--- src/rtl/axil_mitm_rd_pkg.sv ---
// Shared definitions for the AXI4-lite read-path man-in-the-middle block:
// FSM state encodings and AXI response codes.
package axil_mitm_rd_pkg;

  // One-hot FSM encoding.
  typedef enum logic [1:0] {
    StIdle = 2'b01,
    StResp = 2'b10
  } state_e;

  localparam logic [1:0] RespOkay   = 2'b00;
  localparam logic [1:0] RespExokay = 2'b01;
  localparam logic [1:0] RespSlverr = 2'b10;
  localparam logic [1:0] RespDecerr = 2'b11;

endpackage

--- src/rtl/axil_register_rd.sv ---
// AXI4-lite read register slice: AR channel is a simple one-entry buffer,
// R channel is a combinational bypass.
module axil_register_rd #(
  parameter int unsigned ADDR_WIDTH = 32,
  parameter int unsigned DATA_WIDTH = 32
) (
  input  logic                  clk,
  input  logic                  rst_n,
  input  logic [ADDR_WIDTH-1:0] s_axil_araddr,
  input  logic [2:0]            s_axil_arprot,
  input  logic                  s_axil_arvalid,
  output logic                  s_axil_arready,
  output logic [DATA_WIDTH-1:0] s_axil_rdata,
  output logic [1:0]            s_axil_rresp,
  output logic                  s_axil_rvalid,
  input  logic                  s_axil_rready,
  output logic [ADDR_WIDTH-1:0] m_axil_araddr,
  output logic [2:0]            m_axil_arprot,
  output logic                  m_axil_arvalid,
  input  logic                  m_axil_arready,
  input  logic [DATA_WIDTH-1:0] m_axil_rdata,
  input  logic [1:0]            m_axil_rresp,
  input  logic                  m_axil_rvalid,
  output logic                  m_axil_rready
);

  logic [ADDR_WIDTH-1:0] araddr_q;
  logic [2:0]            arprot_q;
  logic                  arvalid_q;

  // Buffer accepts only when empty, so arready is a pure register output.
  always_ff @(posedge clk or negedge rst_n) begin
    if (!rst_n) begin
      araddr_q  <= '0;
      arprot_q  <= '0;
      arvalid_q <= 1'b0;
    end else if (s_axil_arvalid && !arvalid_q) begin
      araddr_q  <= s_axil_araddr;
      arprot_q  <= s_axil_arprot;
      arvalid_q <= 1'b1;
    end else if (m_axil_arready) begin
      arvalid_q <= 1'b0;
    end
  end

  assign s_axil_arready = !arvalid_q;
  assign m_axil_araddr  = araddr_q;
  assign m_axil_arprot  = arprot_q;
  assign m_axil_arvalid = arvalid_q;

  assign s_axil_rdata   = m_axil_rdata;
  assign s_axil_rresp   = m_axil_rresp;
  assign s_axil_rvalid  = m_axil_rvalid;
  assign m_axil_rready  = s_axil_rready;

endmodule

--- src/rtl/axil_mitm_rd.sv ---
// AXI4-lite read-channel man-in-the-middle: one outstanding read, all outputs registered.
// Optional fault injection on returned data when AXIL_MITM_RD_CORRUPT_EN is defined.
module axil_mitm_rd
  import axil_mitm_rd_pkg::*;
#(
  parameter int unsigned ADDR_WIDTH = 32,
  parameter int unsigned DATA_WIDTH = 32,
  parameter int unsigned STRB_WIDTH = DATA_WIDTH / 8
) (
  input  logic                  clk,
  input  logic                  rst_n,
`ifdef AXIL_MITM_RD_CORRUPT_EN
  input  logic                  corrupt_en,
  input  logic [DATA_WIDTH-1:0] corrupt_mask,
`endif
  input  logic [ADDR_WIDTH-1:0] s_axil_araddr,
  input  logic [2:0]            s_axil_arprot,
  input  logic                  s_axil_arvalid,
  output logic                  s_axil_arready,
  output logic [DATA_WIDTH-1:0] s_axil_rdata,
  output logic [1:0]            s_axil_rresp,
  output logic                  s_axil_rvalid,
  input  logic                  s_axil_rready,
  output logic [ADDR_WIDTH-1:0] m_axil_araddr,
  output logic [2:0]            m_axil_arprot,
  output logic                  m_axil_arvalid,
  input  logic                  m_axil_arready,
  input  logic [DATA_WIDTH-1:0] m_axil_rdata,
  input  logic [1:0]            m_axil_rresp,
  input  logic                  m_axil_rvalid,
  output logic                  m_axil_rready
);

  if (STRB_WIDTH * 8 != DATA_WIDTH) begin : g_strb_check
    $error("STRB_WIDTH must equal DATA_WIDTH/8");
  end

  state_e                state_q, state_d;
  logic                  s_arready_q, s_arready_d;
  logic                  s_rvalid_q, s_rvalid_d;
  logic [DATA_WIDTH-1:0] s_rdata_q, s_rdata_d;
  logic [1:0]            s_rresp_q, s_rresp_d;
  logic [ADDR_WIDTH-1:0] araddr_q, araddr_d;
  logic [2:0]            arprot_q, arprot_d;
  logic                  int_arvalid_q, int_arvalid_d;
  logic                  int_rready_q, int_rready_d;

  logic                  int_arready;
  logic [DATA_WIDTH-1:0] int_rdata;
  logic [1:0]            int_rresp;
  logic                  int_rvalid;
  logic                  ar_hs;
  logic                  r_hs;

  always_ff @(posedge clk or negedge rst_n) begin
    if (!rst_n) begin
      state_q       <= StIdle;
      s_arready_q   <= 1'b0;
      s_rvalid_q    <= 1'b0;
      s_rdata_q     <= '0;
      s_rresp_q     <= '0;
      araddr_q      <= '0;
      arprot_q      <= '0;
      int_arvalid_q <= 1'b0;
      int_rready_q  <= 1'b0;
    end else begin
      state_q       <= state_d;
      s_arready_q   <= s_arready_d;
      s_rvalid_q    <= s_rvalid_d;
      s_rdata_q     <= s_rdata_d;
      s_rresp_q     <= s_rresp_d;
      araddr_q      <= araddr_d;
      arprot_q      <= arprot_d;
      int_arvalid_q <= int_arvalid_d;
      int_rready_q  <= int_rready_d;
    end
  end

  always_comb begin
    state_d       = state_q;
    s_arready_d   = s_arready_q;
    s_rdata_d     = s_rdata_q;
    s_rresp_d     = s_rresp_q;
    araddr_d      = araddr_q;
    arprot_d      = arprot_q;
    int_arvalid_d = int_arvalid_q;
    int_rready_d  = int_rready_q;

    ar_hs = s_axil_arvalid && s_arready_q;
    r_hs  = int_rvalid && int_rready_q;

    s_rvalid_d = s_rvalid_q && !s_axil_rready;
    if (int_arvalid_q && int_arready) begin
      int_arvalid_d = 1'b0;
    end

    unique case (state_q)
      StIdle: begin
        s_arready_d = !int_arvalid_q;
        if (ar_hs) begin
          araddr_d      = s_axil_araddr;
          arprot_d      = s_axil_arprot;
          int_arvalid_d = 1'b1;
          s_arready_d   = 1'b0;
          // Hold off the downstream beat while an earlier response is still pending.
          int_rready_d  = !s_rvalid_d;
          state_d       = StResp;
        end
      end
      StResp: begin
        int_rready_d = !s_rvalid_d;
        if (r_hs) begin
`ifdef AXIL_MITM_RD_CORRUPT_EN
          if (corrupt_en) begin
            s_rdata_d = int_rdata ^ corrupt_mask;
            s_rresp_d = RespSlverr;
          end else begin
            s_rdata_d = int_rdata;
            s_rresp_d = int_rresp;
          end
`else
          s_rdata_d = int_rdata;
          s_rresp_d = int_rresp;
`endif
          s_rvalid_d   = 1'b1;
          int_rready_d = 1'b0;
          s_arready_d  = !int_arvalid_d;
          state_d      = StIdle;
        end
      end
      default: begin
        state_d = StIdle;
      end
    endcase
  end

  assign s_axil_arready = s_arready_q;
  assign s_axil_rvalid  = s_rvalid_q;
  assign s_axil_rdata   = s_rdata_q;
  assign s_axil_rresp   = s_rresp_q;

  axil_register_rd #(
    .ADDR_WIDTH (ADDR_WIDTH),
    .DATA_WIDTH (DATA_WIDTH)
  ) u_reg (
    .clk            (clk),
    .rst_n          (rst_n),
    .s_axil_araddr  (araddr_q),
    .s_axil_arprot  (arprot_q),
    .s_axil_arvalid (int_arvalid_q),
    .s_axil_arready (int_arready),
    .s_axil_rdata   (int_rdata),
    .s_axil_rresp   (int_rresp),
    .s_axil_rvalid  (int_rvalid),
    .s_axil_rready  (int_rready_q),
    .m_axil_araddr  (m_axil_araddr),
    .m_axil_arprot  (m_axil_arprot),
    .m_axil_arvalid (m_axil_arvalid),
    .m_axil_arready (m_axil_arready),
    .m_axil_rdata   (m_axil_rdata),
    .m_axil_rresp   (m_axil_rresp),
    .m_axil_rvalid  (m_axil_rvalid),
    .m_axil_rready  (m_axil_rready)
  );

endmodule

--- config.mk ---
export PLATFORM = ihp-sg13g2
export DESIGN_NAME = axil_mitm_rd
export DESIGN_NICKNAME = d
export VERILOG_FILES = /design/src/rtl/axil_mitm_rd_pkg.sv /design/src/rtl/axil_register_rd.sv /design/src/rtl/axil_mitm_rd.sv
export SDC_FILE = /design/constraint.sdc
export NUM_CORES = 1
export LEC_CHECK = 0
export BUFFER_PORTS_ARGS = -buffer_cell sg13g2_buf_2
export CORE_ASPECT_RATIO = 1.2
export CORE_MARGIN = 17
export CORE_UTILIZATION = 55
export CTS_CLUSTER_DIAMETER = 120
export CTS_CLUSTER_SIZE = 4
export DETAILED_ROUTE_END_ITERATION = 7
export PLACE_DENSITY = 0.85
export SETUP_SLACK_MARGIN = 0.1
export SLEW_MARGIN = 10
export SYNTH_ARGS = -nofsm -noshare
export SYNTH_HDL_FRONTEND = slang
export SYNTH_SLANG_ARGS = --single-unit
--- constraint.sdc ---
create_clock -name clk -period 1.6 [get_ports clk]
set_input_delay 0.16 -clock clk [delete_from_list [all_inputs] [get_ports clk]]
set_output_delay 0.16 -clock clk [all_outputs]
set_load 0.1 [all_outputs]
==> results of run 1 <==
==> cell families after synthesis <==
group,share of synthesized area (%)
and+or+nand+nor,1.575
DFF,69.42
buffers and inverters,3.753
muxes,24.55
AOI/OAI and AO/OA,0.6949
==> metal layers <==
| layer | vias to the layer above | track usage [%] |
|---|---|---|
| Metal1 | 1467 | - |
| Metal2 | 1219 | 21.48 |
| Metal3 | 20 | 12.03 |
| Metal4 | 0 | 0 |
| Metal5 | - | 0 |
==> cell usage in the layout, fill, tap and decap left out, types with 2 or more instances in the layout <==
cell / count
buf_4: 2
dfrbpq_1: 111
o21ai_1: 2
mux2_1: 106
buf_2: 151
inv_1: 4
buf_8: 16
dlygate4sd3_1: 52
or2_1: 3
and2_1: 3
nand2_1: 3
buf_1: 35
==> area by class of cell <==
class                   instances  area (um2)
clock inverters                 1       5.443
inverters                       3       16.33
flip-flops and latches        111        5438
repair buffers                239        2488
multi-input cells             125        2101
clock buffers                  17       391.9
fillers                       513        3502
==> state kept, by name, summed over array words and instances, names as in the netlist <==
register,cells
arprot_q,3
int_arvalid_q,1
s_axil_rvalid,1
state_q,2
s_axil_rdata,32
s_axil_arready,1
s_axil_rresp,2
u_reg.m_axil_araddr,32
araddr_q,32
u_reg.m_axil_arvalid,1
int_rready_q,1
u_reg.m_axil_arprot,3
==> where the power goes <==
| part | total [uW] | switching (uW) | internal [uW] |
|---|---|---|---|
| logic | 5320 | 3730 | 1590 |
| registers | 6100 | 465 | 5630 |
| clock network | 1360 | 605 | 757 |
| total | 12800 | 4800 | 7980 |
==> repair_timing <==
item / CTS / global route
setup buffers: 0 / 0
hold endpoints to repair: 7 / 45
hold buffers: 7 / 45
==> final timing paths <==
| path | endpoint | slack, ns |
|---|---|---|
| worst max-delay path | s_axil_rdata[1] | 0.41 |
| worst min-delay path | araddr_q[2] | 0.02 |
| worst max register to register | s_axil_rdata[1] | 0.41 |
| worst min register to register | s_axil_rdata[8] | 0.32 |
| max in group asynchronous | s_axil_rdata[19] | 1.05 |
| min in group asynchronous | araddr_q[1] | 0.18 |
==> through the flow <==
step / setup WS, ns / util [%] / power (uW) / instance area (um2) / hold WS [ns]
finish: 0.4114 / 74.88 / 12780 / 10440 / 0.01694
global route: 0.3178 / 74.88 / 13210 / 10440 / -0.002168
CTS: 0.4023 / 69.61 / 12780 / 9705 / 0.0002047
detailed placement: 0.3991 / 65.94 / 11400 / 9194 / 0.2991
global placement: 0.4733 / 65.94 / 11280 / 9194 / 0.3002
floorplan: 0.3796 / - / 10350 / 7833 / 0.2338
==> reports/metrics.cfg, run 1 <==
[worst_setup_path]
path_cells = nand4_1, buf_2, buf_1, mux2_1
crit_start = int_rready_q
critical_path_required_ns = 1.82
crit_path_end_kind = flop
crit_path_start_kind = flop
critPathArrivalTime_ns = 1.41
rr_worst_depth = 4
cp_num_cells = 4
r2r-start = int_rready_q
crit_path_top_delay_cell = nand4_1
path_buf_inv = 2
path_max_fanout = 8
path_class = flop to flop
critPathTopFamily = buffers and inverters
cpPeakStageDelay_ns = 0.30

[global_routing]
antenna_found_initial = 0
grt.overflow.total = 0
grt_max_degree = 17
grt_pass1_wl_mm = 20.82
grtUsageTotal_pct = 8.115
grt_pass1_vias = 2913

[routing]
routed-wl-metal4_um = 121
ant_nets = 0
viasPerCell = 5.456
drcViolationCount = 0
drt_iter0_markers = 121
via_count = 2706
wl_per_cell_um = 30.09
drt-pass1-iter-count = 4
drt-metal2-wl_mm = 8.850
routed_wl_mm = 14.93
metal3_length_mm = 5.953
top_layer = Metal4

[timing]
max_freq_mhz = 841.3
tightest_slew_ns = 0.3055
rsz0062_at_grt = false
maxSlewViolCount = 0
setup_viol = 0
fin_crit_ns = 1.189
drv_fanout = 1
fin_tns_setup_ns = 0
finalHoldViolCount = 0
finClkSkew_ns = 0.002709
fin_crit_sh_pct = 74.29
slew_headroom_pct = 87.81

[clock_network]
clk_pin_slew_worst_paths_ns = 0.04
tritoncts = done
cts.path.max_buffers = 2
cts_buffers = 17
cts.repair.resized = 0
cts_root_buf = buf_4
ctsHtreeMaxLevel = 4
cts.sinks = 111
clk_latency_ns = 0.34

[cells_and_area]
areaGrowthSynthToFinish_pct = 33.29
drive_gt1_share_pct = 34.27
final_cells = 496
diodes = 0
fin_nets = 572

[die]
die_area_um2 = 23550
start_util_pct = 56.18
taps = 0
die_x_um = 142.9
ios = 148
core_um2 = 13940
die_y_um = 164.7
rows = 34

[synth]
synthesis.yosys.warnings = 1
synth.ff_latch_count = 111
yosys-top-cells-count = dfrbpq_1 (111), mux2_1 (106)
synth-main-ff-cell = dfrbpq_1
post-synth-top-count-cell = dfrbpq_1
synthTopCellsByArea = dfrbpq_1 (69%), mux2_1 (25%), buf_16 (1.7%)
synth_area_leader_cell = dfrbpq_1
postSynthCellCount = 251
syn_nets = 326
synthesis.area_um2 = 7833
ys_types = 19
syn_area_per_cell_um2 = 31.21
ys_seq_area_share_pct = 69.42
netlist.area_leader.share_pct = 69.42

[place]
place_congestion = 0.5579
detailed_place_hpwl_mm = 11.23
dp.cells = 426
port_buffers = 147

[min_path]
hold_path.class = input pin to flop
min_from = s_axil_araddr[2]
holdPathStages = 2

[power]
p_leak_uw = 0.3197
ir_drop_v = 0.01273
power-per-cell-area_nw_per_um2 = 1224

[outcome]
violations = max-fanout violations
status = complete, but fails checks

[run]
cap_violations = 0

Power figures use the tool's default switching activity.
==> inputs of run 2 (changes only) <==
CORE_UTILIZATION = 46   (was 55)
PLACE_DENSITY = 0.76   (was 0.85)
clock period = 1 ns   (was 1.6 ns; I/O delays follow)
==> run 2 against run 1 <==
Compared with the run above:
- the flow still finishes with violations (max-fanout violations)
- wire length increased by 14%
- final cell count rose by 9.7%
- core utilization down 3.9 points
- die area is 15% higher
- sequential share of layout area down 5.8 points
- setup slack lost 0.36 ns
- non-clock buffer count grew 34
- global-route usage up 0.40 points
- clock skew barely moved
- clock-buffer cell count is 14 higher
- largest cell class unchanged
- largest power group unchanged
==> reports/metrics.cfg, run 2 (synthesis gave the netlist of run 1 again) <==
[clock_network]
clk_pin_slew_worst_paths_ns = 0.03  ; was 0.04 ns
clk_latency_ns = 0.29  ; was 0.34 ns
ctsHtreeMaxLevel = 4  ; unchanged
cts_buffers = 17  ; unchanged
tritoncts = done  ; unchanged
cts.sinks = 111  ; unchanged
cts.path.max_buffers = 2  ; unchanged
cts_root_buf = buf_8  ; was buf_4

[worst_setup_path]
reg2reg_slack_ns = 0.06  ; was 0.41 ns
crit_path_top_delay_cell = dfrbpq_2  ; was nand4_1
crit_path_end_kind = flop  ; unchanged
critPathArrivalTime_ns = 1.12  ; was 1.41 ns
path_max_fanout = 8  ; unchanged
worstReg2RegEnd = s_axil_rdata[19]  ; was s_axil_rdata[1]
path_class = flop to flop  ; unchanged
cpPeakStageDelay_ns = 0.21  ; was 0.30 ns
r2r-start = int_rready_q  ; unchanged
crit_path_start_kind = flop  ; unchanged
critical_path_required_ns = 1.17  ; was 1.82 ns
rr_worst_depth = 5  ; was 4
path_cells = nand4_1, buf_1, buf_8, buf_16, mux2_1  ; was nand4_1, buf_2, buf_1, mux2_1

[place]
dpl-instance-area_um2 = 9355  ; was 9194 um2
detailed_place_hpwl_mm = 11.33  ; was 11.23 mm
place_congestion = 0.5667  ; was 0.5579
port_buffers = 147  ; unchanged

[cells_and_area]
layout_common_cells = buf_2 (158), mux2_1 (106), dfrbpq_1 (106)  ; was buf_2 (151), dfrbpq_1 (111), mux2_1 (106)
register_area_um2 = 5447  ; was 5438 um2
diodes = 0  ; unchanged
areaGrowthSynthToFinish_pct = 50.31  ; was 33.29%
fillers = 614  ; was 513
drive_gt1_share_pct = 37.87  ; was 34.27%
multi_input_area_um2 = 2108  ; was 2101 um2
layout_commonest_cell = buf_2  ; unchanged
fin_nets = 606  ; was 572
fin_area_um2 = 11770  ; was 10440 um2
final_util_pct = 71.00  ; was 74.88%

[outcome]
violations = max-fanout violations  ; unchanged
status = complete, but fails checks  ; unchanged

[timing]
rsz0062_at_grt = true  ; was false
hold_slack_ns = 0.06648  ; was 0.01694 ns
maxSlewViolCount = 0  ; unchanged
finClkSkew_ns = 0.002456  ; was 0.002709 ns
drv_fanout = 1  ; unchanged
finalHoldViolCount = 0  ; unchanged
fin_crit_sh_pct = 94.39  ; was 74.29%
setup_viol = 0  ; unchanged
tightest_slew_ns = 0.2389  ; was 0.3055 ns
max_freq_mhz = 1059  ; was 841.3 MHz
fin_crit_ns = 0.9439  ; was 1.189 ns
slew_headroom_pct = 90.47  ; was 87.81%

[die]
rows = 37  ; was 34
die_x_um = 153.1  ; was 142.9 um
die_y_um = 176.9  ; was 164.7 um
die_area_um2 = 27090  ; was 23550 um2
taps = 0  ; unchanged
start_util_pct = 47.24  ; was 56.18%
core_um2 = 16580  ; was 13940 um2
ios = 148  ; unchanged

[power]
ir_drop_v = 0.05503  ; was 0.01273 V
p_leak_uw = 0.4386  ; was 0.3197 uW
power-per-cell-area_nw_per_um2 = 1940  ; was 1224 nW/um2

[routing]
ant_nets = 0  ; unchanged
wl_per_cell_um = 31.36  ; was 30.09 um
drt-pass1-iter-count = 4  ; unchanged
drcViolationCount = 0  ; unchanged
routed_wl_mm = 17.06  ; was 14.93 mm
drt_iter0_markers = 163  ; was 121
via_count = 2994  ; was 2706
viasPerCell = 5.504  ; was 5.456

[global_routing]
grt_pass1_vias = 3293  ; was 2913
antenna_found_initial = 0  ; unchanged
grt.overflow.total = 0  ; unchanged
grt_pass1_wl_mm = 24.97  ; was 20.82 mm
grtUsageTotal_pct = 8.517  ; was 8.115%
grt_max_degree = 17  ; unchanged

[min_path]
hold_path.class = input pin to asynchronous set/reset pin  ; was input pin to flop

[run]
cap_violations = 0  ; unchanged

run 2: cell count changes in the layout (fill, tap and decap cells not counted), sizes merged:
cell | before | now
dlygate4sd3 | 52 | 70
buf | 204 | 234
run 2: worst max-delay path by stage:
| stage | from | to | slack, ns | depth (start not counted) |
|---|---|---|---|---|
| 6_report | int_rready_q | s_axil_rdata[19] | 0.06 | 5 |
| 5_1_grt | int_rready_q | s_axil_rdata[19] | 0.009 | 5 |
| 4_1_cts | state_q[1] | araddr_q[1] | 0.08 | 5 |
| 3_5_place_dp | state_q[1] | s_axil_rdata[8] | 0.01 | 4 |
| 3_3_place_gp | state_q[1] | s_axil_rdata[13] | 0.04 | 4 |
| 2_1_floorplan | int_rready_q | s_axil_arready | -0.04 | 4 |
run 2: area by class of cell:
type | count | area share, %
inverter | 3 | 0.1541
sequential | 111 | 46.26
multi-input combinational | 125 | 17.91
clock inverter | 1 | 0.04623
timing repair buffer | 273 | 28.40
clock buffer | 31 | 7.228
run 2: per-stage QoR:
step           TNS, ns  setup slack [ns]  cells  power [uW]
3_3_place_gp         0           0.03871    430       18270
2_1_floorplan  -0.8784          -0.03603    251       16760
6_report             0           0.05610    544       22840
4_1_cts              0           0.08260    539       22590
3_5_place_dp         0           0.01021    430       18400
5_1_grt              0          0.008889    544       23600
run 2: worst max-delay path: cells and delay by family (launching register included):
family	cells	cell delay (ns)
DFF	1	0.21
and+or+nand+nor	1	0.17
muxes	1	0.13
buffers and inverters	3	0.30
run 2: timing repair:
| item | in CTS | in global routing |
|---|---|---|
| gates resized for setup | 13 | 25 |
| pin swaps | 3 | 4 |
| endpoints found under the hold margin | 69 | 1 |
| setup buffers | 8 | 4 |
| hold buffers | 69 | 1 |
| setup endpoints to repair | 73 | 72 |
run 2: where the power goes:
group          internal (uW)  switching, uW
combinational           3090           6110
clock                   2550           1250
sequential              9050            787
run 2: layer usage:
metal / wire, um / share of wire (%) / GRT usage, %
Metal2: 10140 / 59 / 24.07
Metal3: 6552 / 38 / 11.44
Metal4: 367 / 2.2 / 0.2388
Metal5: 0 / 0 / 0
==> inputs of run 3 (changes only) <==
CORE_UTILIZATION = 47   (was 46)
SYNTH_HIERARCHICAL = 1   (was not set)
==> run 3 against run 2 <==
Compared with the run above:
- the flow still finishes with violations (max-fanout violations)
- final cell count grew 0.37%
- flip-flop and latch count is the same
- clock power is essentially flat
- first-iteration DRC count shrank 12%
==> reports/metrics.cfg, run 3 <==
[worst_setup_path]
critical_path_required_ns = 1.18  ; was 1.17 ns
cpPeakStageDelay_ns = 0.18  ; was 0.21 ns
path_class = flop to flop  ; unchanged
crit_path_end_kind = flop  ; unchanged
path_cells = or2_2, or2_1, buf_8, buf_16, mux2_1  ; was nand4_1, buf_1, buf_8, buf_16, mux2_1
crit_path_top_delay_cell = dfrbpq_1  ; was dfrbpq_2
critPathArrivalTime_ns = 1.09  ; was 1.12 ns
crit_path_start_kind = flop  ; unchanged
rr_worst_depth = 5  ; unchanged
path_max_fanout = 8  ; unchanged

[synth]
syn_area_per_cell_um2 = 28.44  ; was 31.21 um2
synthTopCellsByArea = dfrbpq_1 (66%), mux2_1 (22%), buf_16 (3.3%)  ; was dfrbpq_1 (69%), mux2_1 (25%), buf_16 (1.7%)
ys_seq_area_share_pct = 66.16  ; was 69.42%
synth.ff_latch_count = 111  ; unchanged
synthesis.yosys.warnings = 4  ; was 1
postSynthCellCount = 289  ; was 251
synthesis.area_um2 = 8219  ; was 7833 um2
synth_area_leader_cell = dfrbpq_1  ; unchanged
ys_types = 22  ; was 19
netlist.area_leader.share_pct = 66.16  ; was 69.42%
syn_nets = 364  ; was 326
post-synth-top-count-cell = dfrbpq_1  ; unchanged
synth-main-ff-cell = dfrbpq_1  ; unchanged
yosys-top-cells-count = dfrbpq_1 (111), mux2_1 (98), buf_1 (37), buf_16 (6), mux2_2 (6)  ; was dfrbpq_1 (111), mux2_1 (106)

[die]
ios = 148  ; unchanged
die_y_um = 178.9  ; was 176.9 um
die_area_um2 = 27670  ; was 27090 um2
rows = 37  ; unchanged
taps = 0  ; unchanged
die_x_um = 154.7  ; was 153.1 um
start_util_pct = 48.97  ; was 47.24%
core_um2 = 16780  ; was 16580 um2

[timing]
fin_crit_ns = 0.9142  ; was 0.9439 ns
drv_fanout = 1  ; unchanged
max_freq_mhz = 1094  ; was 1059 MHz
rsz0062_at_grt = true  ; unchanged
maxSlewViolCount = 0  ; unchanged
tightest_slew_ns = 0.2329  ; was 0.2389 ns
setup_viol = 0  ; unchanged
fin_tns_setup_ns = 0  ; unchanged
slew_headroom_pct = 90.71  ; was 90.47%
finalHoldViolCount = 0  ; unchanged
fin_crit_sh_pct = 91.42  ; was 94.39%
finClkSkew_ns = 0.003214  ; was 0.002456 ns

[cells_and_area]
layout_common_cells = buf_2 (153), dfrbpq_1 (108), mux2_1 (98)  ; was buf_2 (158), mux2_1 (106), dfrbpq_1 (106)
drive_gt1_share_pct = 37.73  ; was 37.87%
fin_nets = 608  ; was 606
register_area_um2 = 5443  ; was 5447 um2
layout_commonest_cell = buf_2  ; unchanged
fillers = 633  ; was 614
diodes = 0  ; unchanged
multi_input_area_um2 = 2145  ; was 2108 um2
fin_area_um2 = 11710  ; was 11770 um2
areaGrowthSynthToFinish_pct = 42.43  ; was 50.31%

[global_routing]
grt_pass1_vias = 3288  ; was 3293
grt_pass1_wl_mm = 24.88  ; was 24.97 mm
grt.overflow.total = 0  ; unchanged
antenna_found_initial = 0  ; unchanged
grtUsageTotal_pct = 8.240  ; was 8.517%
grt_max_degree = 17  ; unchanged

[clock_network]
cts_buffers = 17  ; unchanged
ctsHtreeMaxLevel = 4  ; unchanged
cts.sinks = 111  ; unchanged
tritoncts = done  ; unchanged
clk_pin_slew_worst_paths_ns = 0.03  ; about the same
clk_latency_ns = 0.30  ; was 0.29 ns
cts_root_buf = buf_8  ; unchanged
cts.path.max_buffers = 2  ; unchanged

[power]
p_leak_uw = 0.4538  ; was 0.4386 uW
power-per-cell-area_nw_per_um2 = 1969  ; was 1940 nW/um2
power_uw = 23050  ; was 22840 uW
ir_drop_v = 0.04202  ; was 0.05503 V

[routing]
drcViolationCount = 0  ; unchanged
wl_per_cell_um = 30.94  ; was 31.36 um
ant_nets = 0  ; unchanged
drt-pass1-iter-count = 4  ; unchanged
routed_wl_mm = 16.89  ; was 17.06 mm
drt_iter0_markers = 144  ; was 163
via_count = 2958  ; was 2994
viasPerCell = 5.418  ; was 5.504

[place]
dpl-instance-area_um2 = 9404  ; was 9355 um2
detailed_place_hpwl_mm = 11.18  ; was 11.33 mm
port_buffers = 147  ; unchanged
place_congestion = 0.5295  ; was 0.5667

[min_path]
holdPathStages = 2
hold_path.class = input pin to flop  ; was input pin to asynchronous set/reset pin

[run]
cap_violations = 0  ; unchanged

[outcome]
violations = max-fanout violations  ; unchanged
status = complete, but fails checks  ; unchanged

==> run 3: worst max-delay path, delay by kind of cell (launching register included) <==
family | cells | cell delay (ns)
flip-flops | 1 | 0.18
multiplexers | 1 | 0.13
buffers and inverters | 2 | 0.21
AND/OR/NAND/NOR | 2 | 0.28
==> run 3: kinds of logic (layout without fill, tap and decap cells) <==
logic type	Yosys count	count (layout)	synth area share, %
multiplexers	104	104	23.09
flip-flops	111	111	66.16
buffers and inverters	49	306	7.748
AO/OA/AOI/OAI	5	5	0.6843
AND/OR/NAND/NOR	20	20	2.318
==> run 3: cell type report <==
class,instances,area share (%)
Multi-Input combinational cell,129,18.32
Clock buffer,31,7.269
Timing Repair Buffer,273,27.82
Sequential cell,111,46.50
Inverter,1,0.04650
Clock inverter,1,0.04650
==> run 3: report_power, final <==
part           internal (uW)  switching, uW
sequential              9040            779
combinational           3220           6200
clock                   2550           1260
==> run 3: worst paths after layout <==
path                                         from          endpoint  slack (ns)
worst min register to register     s_axil_arready    s_axil_arready        0.31
worst max-delay path                   state_q[1]      araddr_q[16]        0.09
worst min-delay path            s_axil_araddr[30]      araddr_q[30]        0.01
worst max register to register         state_q[1]      araddr_q[16]        0.09
min in group asynchronous                   rst_n  s_axil_rdata[31]        0.07
max in group asynchronous                   rst_n      araddr_q[25]        0.55
==> run 3: through the flow <==
step           setup slack (ns)  utilization, %  hold slack, ns  std cells
2_1_floorplan           0.01935               -          0.1970        289
3_3_place_gp            0.04923           56.03          0.2919        430
3_5_place_dp           0.005057           56.03          0.2937        430
4_1_cts                 0.08721           68.67       0.0004147        535
5_1_grt                 0.03014           69.75        0.002806        546
6_report                0.08578           69.75         0.01113        546
==> run 3: layer usage <==
layer   vias up  routed length, um  track usage [%]
Metal5        -                  0                0
Metal4        0                105                0
Metal3       30               7034            12.44
Metal2     1364               9753            21.62
Metal1     1564                  -                -
==> run 3: timing repair <==
item                                    in CTS  in global routing
endpoints found under the setup margin      69                 73
setup buffers                                9                  9
hold buffers                                64                  2
hold endpoints to repair                    64                  2
resized for setup                           20                 11
pin swaps                                    2                  1
